`src/rtl/sine_lut_sweep_ctrl_pkg.sv`:
```
// Shared widths and sweep state encoding for the sine LUT sweep controller.
package sine_lut_sweep_ctrl_pkg;
  localparam int ACC_WIDTH_D   = 24;
  localparam int I_WIDTH_D     = 13;
  localparam int LUT_LATENCY_D = 2;
  localparam int CNT_WIDTH_D   = 16;

  typedef enum logic [2:0] {
    S_IDLE   = 3'd0,
    S_SETTLE = 3'd1,
    S_DWELL  = 3'd2,
    S_STEP   = 3'd3,
    S_DONE   = 3'd4
  } sweep_state_t;
endpackage

```
`src/rtl/sine_lut_sweep_ctrl_if.sv`:
```
// Sweep control bus: strobes and config in, LUT drive and sample tag out.
interface sine_lut_sweep_ctrl_if
  import sine_lut_sweep_ctrl_pkg::*;
#(
  parameter int ACC_WIDTH = ACC_WIDTH_D,
  parameter int I_WIDTH   = I_WIDTH_D,
  parameter int CNT_WIDTH = CNT_WIDTH_D
);
  logic                 i_ce;
  logic                 i_start;
  logic                 i_abort;
  logic [ACC_WIDTH-1:0] i_ftw_start;
  logic [ACC_WIDTH-1:0] i_ftw_step;
  logic [CNT_WIDTH-1:0] i_num_steps;
  logic [CNT_WIDTH-1:0] i_settle;
  logic [CNT_WIDTH-1:0] i_dwell;
  logic [I_WIDTH-1:0]   o_phase;
  logic                 o_en;
  logic                 o_valid;
  logic [CNT_WIDTH-1:0] o_step_idx;
  logic                 o_busy;
  logic                 o_done;

  modport master (
    output i_ce, i_start, i_abort, i_ftw_start, i_ftw_step, i_num_steps, i_settle, i_dwell,
    input  o_phase, o_en, o_valid, o_step_idx, o_busy, o_done
  );

  modport slave (
    input  i_ce, i_start, i_abort, i_ftw_start, i_ftw_step, i_num_steps, i_settle, i_dwell,
    output o_phase, o_en, o_valid, o_step_idx, o_busy, o_done
  );
endinterface

```
`src/rtl/sine_lut_sweep_ctrl_nco_phase_acc.sv`:
```
// Phase accumulator: clears on sweep start, advances by the tuning word on each issued sample.
module sine_lut_sweep_ctrl_nco_phase_acc
  import sine_lut_sweep_ctrl_pkg::*;
#(
  parameter int ACC_WIDTH = ACC_WIDTH_D,
  parameter int I_WIDTH   = I_WIDTH_D
) (
  input  logic                 i_clk,
  input  logic                 i_rst_n,
  input  logic                 i_clr,
  input  logic                 i_adv,
  input  logic [ACC_WIDTH-1:0] i_ftw,
  output logic [I_WIDTH-1:0]   o_phase
);
  logic [ACC_WIDTH-1:0] acc;

  always_ff @(posedge i_clk or negedge i_rst_n) begin
    if (!i_rst_n)   acc <= '0;
    else if (i_clr) acc <= '0;
    else if (i_adv) acc <= acc + i_ftw;
  end

  // The LUT samples the pre-add value, so the first sample of a sweep is phase 0.
  assign o_phase = acc[ACC_WIDTH-1 -: I_WIDTH];
endmodule

```
`src/rtl/sine_lut_sweep_ctrl.sv`:
```
// Frequency-sweep sequencer driving one sine_lut, with a tag pipe aligned to the LUT output.
module sine_lut_sweep_ctrl
  import sine_lut_sweep_ctrl_pkg::*;
#(
  parameter int ACC_WIDTH   = ACC_WIDTH_D,
  parameter int I_WIDTH     = I_WIDTH_D,
  parameter int LUT_LATENCY = LUT_LATENCY_D,
  parameter int CNT_WIDTH   = CNT_WIDTH_D
) (
  input  logic                  i_clk,
  input  logic                  i_rst_n,
  sine_lut_sweep_ctrl_if.slave  bus
);
  sweep_state_t         state, state_nxt;
  logic [CNT_WIDTH-1:0] cnt, cnt_nxt, idx, idx_nxt;
  logic [ACC_WIDTH-1:0] ftw, ftw_nxt, ftw_step_q;
  logic [CNT_WIDTH-1:0] num_steps_q, settle_q, dwell_q;
  logic [CNT_WIDTH-1:0] idx_last, dwell_last;
  logic                 load, en;

  logic [LUT_LATENCY-1:0]                vld_pipe;
  logic [LUT_LATENCY-1:0][CNT_WIDTH-1:0] idx_pipe;

  assign idx_last   = (num_steps_q == '0) ? '0 : num_steps_q - CNT_WIDTH'(1);
  assign dwell_last = (dwell_q == '0)     ? '0 : dwell_q - CNT_WIDTH'(1);
  assign en         = bus.i_ce && (state == S_SETTLE || state == S_DWELL);

  always_ff @(posedge i_clk or negedge i_rst_n) begin
    if (!i_rst_n) state <= S_IDLE;
    else          state <= state_nxt;
  end

  always_comb begin
    state_nxt = state;
    cnt_nxt   = cnt;
    idx_nxt   = idx;
    ftw_nxt   = ftw;
    load      = 1'b0;
    case (state)
      S_IDLE: if (bus.i_start) begin
        load      = 1'b1;
        cnt_nxt   = '0;
        idx_nxt   = '0;
        ftw_nxt   = bus.i_ftw_start;
        state_nxt = (bus.i_settle == '0) ? S_DWELL : S_SETTLE;
      end
      S_SETTLE: if (bus.i_ce) begin
        if (cnt == settle_q - CNT_WIDTH'(1)) begin
          cnt_nxt   = '0;
          state_nxt = S_DWELL;
        end else cnt_nxt = cnt + CNT_WIDTH'(1);
      end
      S_DWELL: if (bus.i_ce) begin
        if (cnt == dwell_last) begin
          cnt_nxt   = '0;
          state_nxt = (idx == idx_last) ? S_DONE : S_STEP;
        end else cnt_nxt = cnt + CNT_WIDTH'(1);
      end
      S_STEP: begin
        ftw_nxt   = ftw + ftw_step_q;
        idx_nxt   = idx + CNT_WIDTH'(1);
        state_nxt = (settle_q == '0) ? S_DWELL : S_SETTLE;
      end
      S_DONE:  state_nxt = S_IDLE;
      default: state_nxt = S_IDLE;
    endcase
    // Abort wins over everything, including a same-cycle start.
    if (bus.i_abort) begin
      state_nxt = S_IDLE;
      cnt_nxt   = '0;
      load      = 1'b0;
    end
  end

  always_ff @(posedge i_clk or negedge i_rst_n) begin
    if (!i_rst_n) begin
      cnt         <= '0;
      idx         <= '0;
      ftw         <= '0;
      ftw_step_q  <= '0;
      num_steps_q <= '0;
      settle_q    <= '0;
      dwell_q     <= '0;
    end else begin
      cnt <= cnt_nxt;
      idx <= idx_nxt;
      ftw <= ftw_nxt;
      if (load) begin
        ftw_step_q  <= bus.i_ftw_step;
        num_steps_q <= bus.i_num_steps;
        settle_q    <= bus.i_settle;
        dwell_q     <= bus.i_dwell;
      end
    end
  end

  sine_lut_sweep_ctrl_nco_phase_acc #(
    .ACC_WIDTH (ACC_WIDTH),
    .I_WIDTH   (I_WIDTH)
  ) u_nco (
    .i_clk   (i_clk),
    .i_rst_n (i_rst_n),
    .i_clr   (load),
    .i_adv   (en),
    .i_ftw   (ftw),
    .o_phase (bus.o_phase)
  );

  // Tag pipe mirrors the LUT latency; cleared on abort so nothing in flight surfaces.
  always_ff @(posedge i_clk or negedge i_rst_n) begin
    if (!i_rst_n) begin
      vld_pipe <= '0;
      idx_pipe <= '0;
    end else if (bus.i_abort) begin
      vld_pipe <= '0;
      idx_pipe <= '0;
    end else begin
      vld_pipe[0] <= en && (state == S_DWELL);
      idx_pipe[0] <= idx;
      for (int i = LUT_LATENCY - 1; i > 0; i--) begin
        vld_pipe[i] <= vld_pipe[i-1];
        idx_pipe[i] <= idx_pipe[i-1];
      end
    end
  end

  assign bus.o_en       = en;
  assign bus.o_valid    = vld_pipe[LUT_LATENCY-1];
  assign bus.o_step_idx = idx_pipe[LUT_LATENCY-1];
  assign bus.o_busy     = (state != S_IDLE);
  assign bus.o_done     = (state == S_DONE);
endmodule

```
`src/flat_wrapper.sv`:
```
// flat-port wrapper written by rule: the top's interface ports become plain ports
module sine_lut_sweep_ctrl_flat import sine_lut_sweep_ctrl_pkg::*;
#(
  parameter int ACC_WIDTH   = ACC_WIDTH_D,
  parameter int I_WIDTH     = I_WIDTH_D,
  parameter int LUT_LATENCY = LUT_LATENCY_D,
  parameter int CNT_WIDTH   = CNT_WIDTH_D
)
  (i_clk, i_rst_n, bus_i_ce, bus_i_start, bus_i_abort, bus_i_ftw_start, bus_i_ftw_step, bus_i_num_steps, bus_i_settle, bus_i_dwell, bus_o_phase, bus_o_en, bus_o_valid, bus_o_step_idx, bus_o_busy, bus_o_done);
  sine_lut_sweep_ctrl_if #(.ACC_WIDTH(ACC_WIDTH), .I_WIDTH(I_WIDTH), .CNT_WIDTH(CNT_WIDTH)) bus_i ();
  input  logic i_clk;
  input  logic i_rst_n;
  input wire logic [$bits(bus_i.i_ce)-1:0] bus_i_ce;
  input wire logic [$bits(bus_i.i_start)-1:0] bus_i_start;
  input wire logic [$bits(bus_i.i_abort)-1:0] bus_i_abort;
  input wire logic [$bits(bus_i.i_ftw_start)-1:0] bus_i_ftw_start;
  input wire logic [$bits(bus_i.i_ftw_step)-1:0] bus_i_ftw_step;
  input wire logic [$bits(bus_i.i_num_steps)-1:0] bus_i_num_steps;
  input wire logic [$bits(bus_i.i_settle)-1:0] bus_i_settle;
  input wire logic [$bits(bus_i.i_dwell)-1:0] bus_i_dwell;
  output wire logic [$bits(bus_i.o_phase)-1:0] bus_o_phase;
  output wire logic [$bits(bus_i.o_en)-1:0] bus_o_en;
  output wire logic [$bits(bus_i.o_valid)-1:0] bus_o_valid;
  output wire logic [$bits(bus_i.o_step_idx)-1:0] bus_o_step_idx;
  output wire logic [$bits(bus_i.o_busy)-1:0] bus_o_busy;
  output wire logic [$bits(bus_i.o_done)-1:0] bus_o_done;
  assign bus_i.i_ce = bus_i_ce;
  assign bus_i.i_start = bus_i_start;
  assign bus_i.i_abort = bus_i_abort;
  assign bus_i.i_ftw_start = bus_i_ftw_start;
  assign bus_i.i_ftw_step = bus_i_ftw_step;
  assign bus_i.i_num_steps = bus_i_num_steps;
  assign bus_i.i_settle = bus_i_settle;
  assign bus_i.i_dwell = bus_i_dwell;
  assign bus_o_phase = bus_i.o_phase;
  assign bus_o_en = bus_i.o_en;
  assign bus_o_valid = bus_i.o_valid;
  assign bus_o_step_idx = bus_i.o_step_idx;
  assign bus_o_busy = bus_i.o_busy;
  assign bus_o_done = bus_i.o_done;
  sine_lut_sweep_ctrl #(.ACC_WIDTH(ACC_WIDTH), .I_WIDTH(I_WIDTH), .LUT_LATENCY(LUT_LATENCY), .CNT_WIDTH(CNT_WIDTH)) u_core (.i_clk(i_clk), .i_rst_n(i_rst_n), .bus(bus_i));
endmodule
```
`config.mk`:
```
export PLATFORM = ihp-sg13g2
export DESIGN_NAME = sine_lut_sweep_ctrl_flat
export DESIGN_NICKNAME = d
export VERILOG_FILES = /design/src/rtl/sine_lut_sweep_ctrl_pkg.sv /design/src/rtl/sine_lut_sweep_ctrl_if.sv /design/src/rtl/sine_lut_sweep_ctrl_nco_phase_acc.sv /design/src/rtl/sine_lut_sweep_ctrl.sv /design/src/flat_wrapper.sv
export SDC_FILE = /design/constraint.sdc
export NUM_CORES = 1
export LEC_CHECK = 0
export BUFFER_PORTS_ARGS = -buffer_cell sg13g2_buf_1
export CAP_MARGIN = 20
export CORE_ASPECT_RATIO = 0.6
export CORE_MARGIN = 20
export CORE_UTILIZATION = 40
export CTS_CLUSTER_DIAMETER = 30
export DETAILED_ROUTE_END_ITERATION = 10
export SKIP_LAST_GASP = 1
export SLEW_MARGIN = 20
export SYNTH_ARGS = -nofsm -noshare
export SYNTH_HDL_FRONTEND = slang
export SYNTH_SLANG_ARGS = --single-unit
```
`constraint.sdc`:
```
create_clock -name i_clk -period 2.9 [get_ports i_clk]
set_clock_uncertainty 0.1 [all_clocks]
set_input_delay 0.58 -clock i_clk [delete_from_list [all_inputs] [get_ports i_clk]]
set_output_delay 0.58 -clock i_clk [all_outputs]
set_load 0.01 [all_outputs]
```
Yosys cells after proc, flatten, opt, wreduce, memory -nomap -nowiden
Cells that the tools add are included.
{"block": "totals", "elab_cells": 76, "inputBits": 101, "latchBits": 0, "mem_count": 0, "output_inout_bits": 33, "ff_bits": 189, "ramBits": 0, "romBits": 0}
{"block": "op_classes", "n_shift": 0, "mul": 0, "n_reduce_logical": 15, "bitwise_logic": 0, "n_eq_ne": 13, "addsub": 7, "mux": 29, "div_mod_pow": 0, "n_lt_le_gt_ge": 0}
{"cell": "16-bit 2-to-1 mux", "n": 8}
{"cell": "24-bit 2-to-1 mux", "n": 3}
{"cell": "16-bit logical NOT", "n": 4}
{"cell": "24-bit adder", "n": 2}
{"cell": "16-bit == test", "n": 3}
{"cell": "16-bit case mux with 3 select lines", "n": 1}
{"cell": "24-bit case mux with 2 select lines", "n": 1}
{"cell": "16-bit by 1-bit subtractor with 16-bit output, second input constant", "n": 3}
{"cell": "16-bit by 1-bit adder with 16-bit output, second input constant", "n": 2}
{"cell": "32-bit 2-to-1 mux", "n": 1}
{"cell": "16-bit case mux with 2 select lines", "n": 1}
{"cell": "3-bit 2-to-1 mux", "n": 7}
{"cell": "3-bit != test, second input constant", "n": 4}
{"cell": "3-bit case mux with 4 select lines", "n": 1}
{"cell": "3-bit by 2-bit == test with 1-bit output, second input constant", "n": 2}
{"cell": "2-bit 2-to-1 mux", "n": 3}
{"cell": "5-bit AND reduction", "n": 1}
{"cell": "4-bit AND reduction", "n": 1}
{"cell": "2-bit nonzero test", "n": 2}
{"cell": "4-bit nonzero test", "n": 1}
{"cell": "3-bit by 1-bit == test with 1-bit output, second input constant", "n": 1}
{"cell": "3-bit == test, second input constant", "n": 1}
{"cell": "3-bit logical NOT", "n": 1}
{"cell": "1-bit 2-to-1 mux", "n": 3}
{"cell": "6 further kinds", "n": 7}

Longest topological paths before layout
Gate-level depths: netlist of run 1.
{"block": "depth", "word_depth": 8, "depth_mapped": 17}

Hierarchy
A second synthesis of run 1 with hierarchy kept.
{"block": "unflattened", "hier_cells": 1413, "area_unflattened_um2": 21698.8}
{"module": "sine_lut_sweep_ctrl", "area_per_inst_um2": 17722.0, "instances": 1, "cells_each": 1107, "seq_area_each_um2": 8083.2}
{"module": "sine_lut_sweep_ctrl_nco_phase_acc", "area_per_inst_um2": 3976.7, "instances": 1, "cells_each": 306, "seq_area_each_um2": 1175.7}

Worst setup path before layout of run 1
OpenSTA, ideal clock, no wires.
{"block": "synth_path", "path_type": "register to register", "from": "register u_core.dwell_q[0]", "to": "register u_core.cnt[13]", "n_path_buf": 4, "synth_period_minus_slack_ns": 2.417, "path_stages_with_launch": 18, "path_slack_ns": 0.483, "t_arrival_ns": 2.198, "cell_sequence": "dfrbpq_1 > buf_16 > or4_1 > buf_4 > nor4_2 > nor2b_2 > xnor2_1 > xnor2_1 > nand2_1 > o21ai_1 > a21oi_1 > nor4_2 > and3_1 > o21ai_1 > o21ai_1 > buf_4 > buf_16 > nor2_2"}
{"block": "synth_via", "elab_chain_cells": 7, "word_cells_on_any_way": 8, "classes_between": "add/sub: 1; eq/ne: 1; mux: 5; reduce/logical: 1"}
{"item": "from (decl)", "line": "sine_lut_sweep_ctrl.sv:17", "rtl": "logic [CNT_WIDTH-1:0] num_steps_q, settle_q, dwell_q;"}
{"item": "from (signal assigned)", "line": "sine_lut_sweep_ctrl.sv:92", "rtl": "dwell_q <= bus.i_dwell;"}
{"item": "16-bit by 1-bit subtractor with 16-bit output or 16-bit logical NOT (tied branches)", "line": "sine_lut_sweep_ctrl.sv:25", "rtl": "assign dwell_last = (dwell_q == '0) ? '0 : dwell_q - CNT_WIDTH'(1);"}
{"item": "16-bit 2-to-1 mux (*)", "line": "sine_lut_sweep_ctrl.sv:25"}
{"item": "16-bit == test (*)", "line": "sine_lut_sweep_ctrl.sv:54", "rtl": "if (cnt == dwell_last) begin"}
{"item": "16-bit 2-to-1 mux (*)", "line": "sine_lut_sweep_ctrl.sv:54"}
{"item": "16-bit 2-to-1 mux (*)", "line": "sine_lut_sweep_ctrl.sv:53", "rtl": "S_DWELL: if (bus.i_ce) begin"}
{"item": "16-bit case mux with 3 select lines (*)", "line": "sine_lut_sweep_ctrl.sv:39", "rtl": "case (state)"}
{"item": "16-bit 2-to-1 mux (*)", "line": "sine_lut_sweep_ctrl.sv:68", "rtl": "if (bus.i_abort) begin"}
{"item": "to (signal assigned)", "line": "sine_lut_sweep_ctrl.sv:85", "rtl": "cnt <= cnt_nxt;"}
{"item": "to (decl)", "line": "sine_lut_sweep_ctrl.sv:15", "rtl": "logic [CNT_WIDTH-1:0] cnt, cnt_nxt, idx, idx_nxt;"}
Mark *: on every way between the ends. The rest lies on a longest branch, timed or not. The select of a mux whose other input is x is not followed.
A chain may end at the register's enable or synchronous reset.

Final worst setup path of run 1
{"block": "layout_path", "from": "register u_core.settle_q[0]", "to": "register u_core.cnt[10]"}
{"block": "layout_via", "elab_chain_cells": 6}
{"item": "from (decl)", "line": "sine_lut_sweep_ctrl.sv:17"}
{"item": "from (signal assigned)", "line": "sine_lut_sweep_ctrl.sv:91", "rtl": "settle_q <= bus.i_settle;"}
{"item": "16-bit by 1-bit subtractor with 16-bit output", "line": "sine_lut_sweep_ctrl.sv:48", "rtl": "if (cnt == settle_q - CNT_WIDTH'(1)) begin"}
{"item": "16-bit == test", "line": "sine_lut_sweep_ctrl.sv:48"}
{"item": "16-bit 2-to-1 mux", "line": "sine_lut_sweep_ctrl.sv:48"}
{"item": "16-bit 2-to-1 mux", "line": "sine_lut_sweep_ctrl.sv:47", "rtl": "S_SETTLE: if (bus.i_ce) begin"}
{"item": "16-bit case mux with 3 select lines", "line": "sine_lut_sweep_ctrl.sv:39"}
{"item": "16-bit 2-to-1 mux", "line": "sine_lut_sweep_ctrl.sv:68"}
Every way passes these cells. The select of a mux whose other input is x is not followed.

==> results of run 1 <==
## worst paths after layout
path / from / endpoint / slack, ps / cells past startpoint
worst max-delay path: u_core.settle_q[0]$_DFFE_PN0P_ / u_core.cnt[10]$_DFFE_PN0P_ / 230 / 15
worst min-delay path: u_core.idx_pipe[1]$_DFF_PN0_ / u_core.bus.o_step_idx[1]$_DFF_PN0_ / 150 / 1
worst max register to register: u_core.settle_q[0]$_DFFE_PN0P_ / u_core.cnt[10]$_DFFE_PN0P_ / 230 / 15
worst min register to register: u_core.idx_pipe[1]$_DFF_PN0_ / u_core.bus.o_step_idx[1]$_DFF_PN0_ / 150 / 1
max in group asynchronous: i_rst_n / u_core.ftw_step_q[21]$_DFFE_PN0P_ / 1400 / 4
min in group asynchronous: i_rst_n / u_core.state[1]$_DFFE_PN0P_ / 610 / 2
## where the power goes
part	total, mW	internal, mW	switching [mW]
sequential	5.46	4.70	0.761
clock	3.44	2.45	0.984
combinational	3.90	1.73	2.17
## cells by family after synthesis
logic type             Yosys count  synth area share
AND/OR/NAND/NOR                468            0.1937
AO/OA/AOI/OAI                  318            0.1459
buffers and inverters          225           0.08232
flip-flops                     189            0.4309
XOR/XNOR                       114           0.07701
multiplexers                    83           0.07017
## worst max-delay path, stage by stage, from the launching register on
cell,delay [ps]
dfrbpq_1,220
nor4_2,230
and4_1,260
nand2_1,160
nor3_1,190
nor2b_2,200
xor2_1,130
a21oi_1,80
o21ai_1,100
nand4_1,160
nand2_1,120
o21ai_1,140
o21ai_1,130
buf_2,150
buf_4,150
nor2_2,50
## flip-flops by register name, summed over array words and instances, names as in the netlist, 3 cells and up
register               count
u_core.u_nco.acc          24
u_core.state               3
u_core.settle_q           16
u_core.idx                16
u_core.dwell_q            16
u_core.ftw_step_q         24
u_core.bus.o_step_idx     16
u_core.ftw                24
u_core.idx_pipe           16
u_core.num_steps_q        16
u_core.cnt                16
## routing by layer
metal   global-route usage  vias up  wire length [um]
Metal5                   0        -                48
Metal4                   0        8               833
Metal2              0.1665     4619             21200
Metal3              0.1545      177             23620
Metal1                   -     5115                 -
## layout make-up
class	count	area, sq um	area share
multi-input combinational	983	10470	0.4345
timing repair buffer	237	1765	0.07329
clock buffer	49	2223	0.09227
inverter	66	359.3	0.01491
sequential	189	9259	0.3844
clock inverter	3	16.33	0.0006779
## synth_stat cells (12+ instances only)
cell	count
or2_1	19
dfrbpq_1	189
o21ai_1	154
nand2b_1	16
nand3_1	42
xnor2_1	83
nor4_1	12
a22oi_1	30
nand3b_1	17
nor2_1	95
xor2_1	31
buf_1	136
nand2_1	90
and2_1	26
inv_1	66
a21oi_1	91
nor2b_1	53
a21o_1	20
nor3_1	51
mux2_1	82
a221oi_1	23
## repair_timing
| item | 4_1_cts | 5_1_grt |
|---|---|---|
| setup buffers | 0 | 4 |
| resized for setup | 0 | 3 |
| endpoints found under the setup margin | 0 | 16 |
==> reports/metrics.yaml, run 1 <==
sta:
  drv_fanout: 1
  hold_viol: 0
  rsz0062_at_grt: "false"
  relSlewSlack: 0.7880
  drv_slew: 0
  hold_ws_ps: 153.1
  finalSetupViolCount: 0
  tns_ps: 0
  final.setup.worst_slack_ps: 226.2
  period_share: 0.9220
  clock.fmax_mhz: 374.0
  period_needed_ps: 2674
  tightest_slew_ps: 531.4
final_layout:
  fillCellCount: 3069
  diodes: 0
  synthToLayoutAreaGrowth_pct: 12.09
  layout.nets: 1627
  final_common_cell: "buf_1"
  layout_common_cells: "buf_1 (226), dfrbpq_1 (189), o21ai_1 (154), nor2_1 (95), a21oi_1 (91)"
  stdcell_count: 1527
  drive_gt1_frac: 0.05174
  final_area_sq_um: 24090
  final_util: 0.4633
die:
  dieHeight_um: 219.5
  tapCellCount: 0
  io_pins: 134
  rows: 46
  die_area_sq_um: 74480
  start_util: 0.4133
  core-area_sq_um: 52000
  die_x_um: 339.2
global_routing:
  grt_max_degree: 17
  grt_pass1_vias: 10370
  overflow: 0
  grt_pass1_wl_mm: 70.35
  grt_use_total: 0.08019
  antenna_found_initial: 0
outcome:
  violations: "max-fanout violations"
  status: "complete, but fails checks"
placed_design:
  dpl.hpwl_mm: 36.04
  dp_cells: 1471
  numPortBuffers: 133
  pre_cts_slack_ps: 96.89
  place_congestion: 0.5254
  postPlaceCellArea_sq_um: 21810
clock_network:
  hold_buffers: 0
  cts_tree: "built"
  clk_pin_slew_ps: 20
  clock_tree.root_cell: "buf_16"
  clk_path_buf_depth: 3
  clock-sinks: 189
  clk_latency_ps: 290
  cts_buffers: 49
  cts_max_level: 5
logic_synthesis:
  synthTopCellsByArea: "dfrbpq_1 (43%), mux2_1 (6.9%), o21ai_1 (6.5%)"
  yosysTopAreaCell: "dfrbpq_1"
  ys_warn_count: 1
  synth_cells: 1397
  ys_ff_latch: 189
  syn_area_sq_um: 21490
  yosysSeqAreaShare: 0.4309
  synth_nets: 1498
  synth_top_area_frac: 0.4309
  ys_types: 36
  syn-mean-instance-area_sq_um: 15.38
  synthFlopType: "dfrbpq_1"
detailed_routing:
  via_per_inst: 6.496
  vias: 9919
  drc: 0
  drtAntennaViolNets: 0
  drt_iter0_drc: 404
  drtPass1Iterations: 4
  wl_per_cell_um: 29.93
  wirelength_mm: 45.71
critical_path:
  critical_path_class: "reg -> reg"
  worstSetupStartpointType: "flop"
  worst_ep_required_time_ps: 2980
  cp.arrival_ps: 2750
  cp_max_fo: 8
  worst_setup_path_end_kind: "flop"
min_path:
  hp-class: "reg -> reg"
job:
  max_cap_violations: 0
pwr:
  powerDensity_nw_per_um2: 531.5
  ir_worst_vdd_mv: 6.492
  p_leak_nw: 1895
  p_total_mw: 12.80
(Power assumes the default switching activity.)
==> run 2, diff against run 1 <==
--- a/config.mk
+++ b/config.mk
@@ -7,7 +7,6 @@
 export LEC_CHECK = 0
 export BUFFER_PORTS_ARGS = -buffer_cell sg13g2_buf_1
 export CAP_MARGIN = 20
-export CORE_ASPECT_RATIO = 0.6
 export CORE_MARGIN = 20
 export CORE_UTILIZATION = 40
 export CTS_CLUSTER_DIAMETER = 30
==> reports/metrics.yaml, run 2 (synthesized netlist as in run 1, its figures left out) <==
outcome:
  status: "complete, but fails checks"
  violations: "max-fanout violations"
final_layout:
  final_common_cell: "buf_1"
  layout.nets: 1625  # -0.12%
  drive_gt1_frac: 0.04656  # -0.005178
  largest_registers: "u_core.ftw (24), u_core.ftw_step_q (24), u_core.u_nco.acc (24)"
  diodes: 0  # unchanged
  final_util: 0.4444  # -0.01886
  layout_common_cells: "buf_1 (231), dfrbpq_1 (189), o21ai_1 (154), nor2_1 (95), a21oi_1 (91)"
  synthToLayoutAreaGrowth_pct: 8.511
clock_network:
  clock-sinks: 189  # unchanged
  clk_path_buf_depth: 3  # unchanged
  clk_pin_slew_ps: 30  # about the same
  post_cts_resized: 0  # unchanged
  cts_buffers: 49  # unchanged
  cts_tree: "built"
  cts_max_level: 5  # unchanged
  clk_latency_ps: 370  # +80 ps
  clock_tree.root_cell: "buf_8"
critical_path:
  worst_ep_required_time_ps: 3050  # +70 ps
  worstSetupStartpointType: "flop"
  setup.worst_path.start: "u_core.dwell_q[0]$_DFFE_PN0P_"
  worst_setup_path_end_kind: "flop"
  cp_max_fo: 8  # unchanged
  cp.arrival_ps: 2780  # +30 ps
  critical_path_class: "reg -> reg"
  reg2reg_from: "u_core.dwell_q[0]$_DFFE_PN0P_"
detailed_routing:
  vias: 9668  # -2.5%
  drtPass1Iterations: 4  # unchanged
  drtAntennaViolNets: 0  # unchanged
  drt_iter0_drc: 477  # +18%
  wl_per_cell_um: 28.18  # -5.8%
  drc: 0  # unchanged
  wirelength_mm: 42.98  # -6.0%
  via_per_inst: 6.340  # -2.4%
die:
  start_util: 0.4095  # -0.003744
  io_pins: 134  # unchanged
  core-area_sq_um: 52470  # +0.91%
  rows: 60  # +30%
  die_area_sq_um: 73870  # -0.82%
  die_x_um: 271.8  # -20%
  tapCellCount: 0  # unchanged
  dieHeight_um: 271.8  # +24%
global_routing:
  antenna_found_initial: 0  # unchanged
  overflow: 0  # unchanged
  grt_max_degree: 17  # unchanged
  grt_pass1_vias: 9761  # -5.8%
  grt_use_total: 0.07619  # -0.003997
  grt_pass1_wl_mm: 66.46  # -5.5%
placed_design:
  numPortBuffers: 133  # unchanged
  pre_cts_slack_ps: 255.2  # +158.3 ps
  dpl.hpwl_mm: 33.51  # -7.0%
  place_congestion: 0.5032  # -4.2%
sta:
  finalSetupViolCount: 0  # unchanged
  period_share: 0.9075  # -0.01446
  period_needed_ps: 2632  # -41.95 ps
  relSlewSlack: 0.8047  # +0.01668
  drv_fanout: 1  # unchanged
  hold_viol: 0  # unchanged
  tightest_slew_ps: 489.6  # -41.83 ps
  final.setup.worst_slack_ps: 268.1  # +41.95 ps
  drv_slew: 0  # unchanged
  tns_ps: 0  # unchanged
  rsz0062_at_grt: "false"
  clock.fmax_mhz: 380.0  # +1.6%
  hold_ws_ps: 154.2  # +1.067 ps
min_path:
  hp-class: "reg -> reg"
  min_from: "u_core.idx_pipe[7]$_DFF_PN0_"
pwr:
  powerDensity_nw_per_um2: 502.5  # -5.5%
  p_leak_nw: 1947  # +2.7%
  ir_worst_vdd_mv: 9.915  # +53%
  p_total_mw: 11.72  # -8.5%
job:
  max_cap_violations: 0  # unchanged
==> run 2: final timing paths <==
kind / depth (start not counted) / slack [ps] / end
max in group asynchronous: 4 / 1460 / u_core.dwell_q[6]$_DFFE_PN0P_
worst max-delay path: 14 / 270 / u_core.cnt[15]$_DFFE_PN0P_
worst min register to register: 1 / 150 / u_core.bus.o_step_idx[7]$_DFF_PN0_
worst min-delay path: 1 / 150 / u_core.bus.o_step_idx[7]$_DFF_PN0_
worst max register to register: 14 / 270 / u_core.cnt[15]$_DFFE_PN0P_
min in group asynchronous: 2 / 660 / u_core.ftw_step_q[8]$_DFFE_PN0P_
==> run 2: stage by stage <==
| stage | std cells | instance area (sq um) |
|---|---|---|
| 2_1_floorplan | 1397 | 21490 |
| 3_3_place_gp | 1471 | 21780 |
| 3_5_place_dp | 1471 | 21780 |
| 4_1_cts | 1523 | 23300 |
| 5_1_grt | 1525 | 23320 |
| 6_report | 1525 | 23320 |
==> run 2: cell type report <==
type / instances / area (sq um)
Clock inverter: 3 / 16.33
Clock buffer: 49 / 1504
Fill cell: 3143 / 29150
Inverter: 66 / 359.3
Multi-Input combinational cell: 983 / 10460
Sequential cell: 189 / 9259
Timing Repair Buffer: 235 / 1718
==> run 2: layer usage <==
layer	GRT usage	routed length (um)	vias up
Metal3	0.1224	19150	155
Metal5	0	0	-
Metal1	-	-	5102
Metal2	0.1890	23030	4411
Metal4	0.00005853	799	0
==> run 2: repair_timing <==
action,CTS,global route
hold buffers,0,0
setup buffers,0,2
endpoints found under the setup margin,0,3
hold endpoints to repair,0,0
==> run 2: critical path, stage by stage, from the launching register on <==
cell	delay, ps
dfrbpq_1	250
or4_1	290
nor4_2	190
nor2b_2	190
xnor2_1	180
xnor2_1	130
nand2_1	70
o21ai_1	100
a21oi_1	100
nor4_2	150
and3_1	160
o21ai_1	130
o21ai_1	150
buf_1	230
nor2_1	80
==> run 2: where the power goes <==
group	total, mW	switching (mW)	internal (mW)
clock	2.48	0.836	1.64
combinational	3.85	2.12	1.73
sequential	5.39	0.697	4.70
total	11.7	3.65	8.06
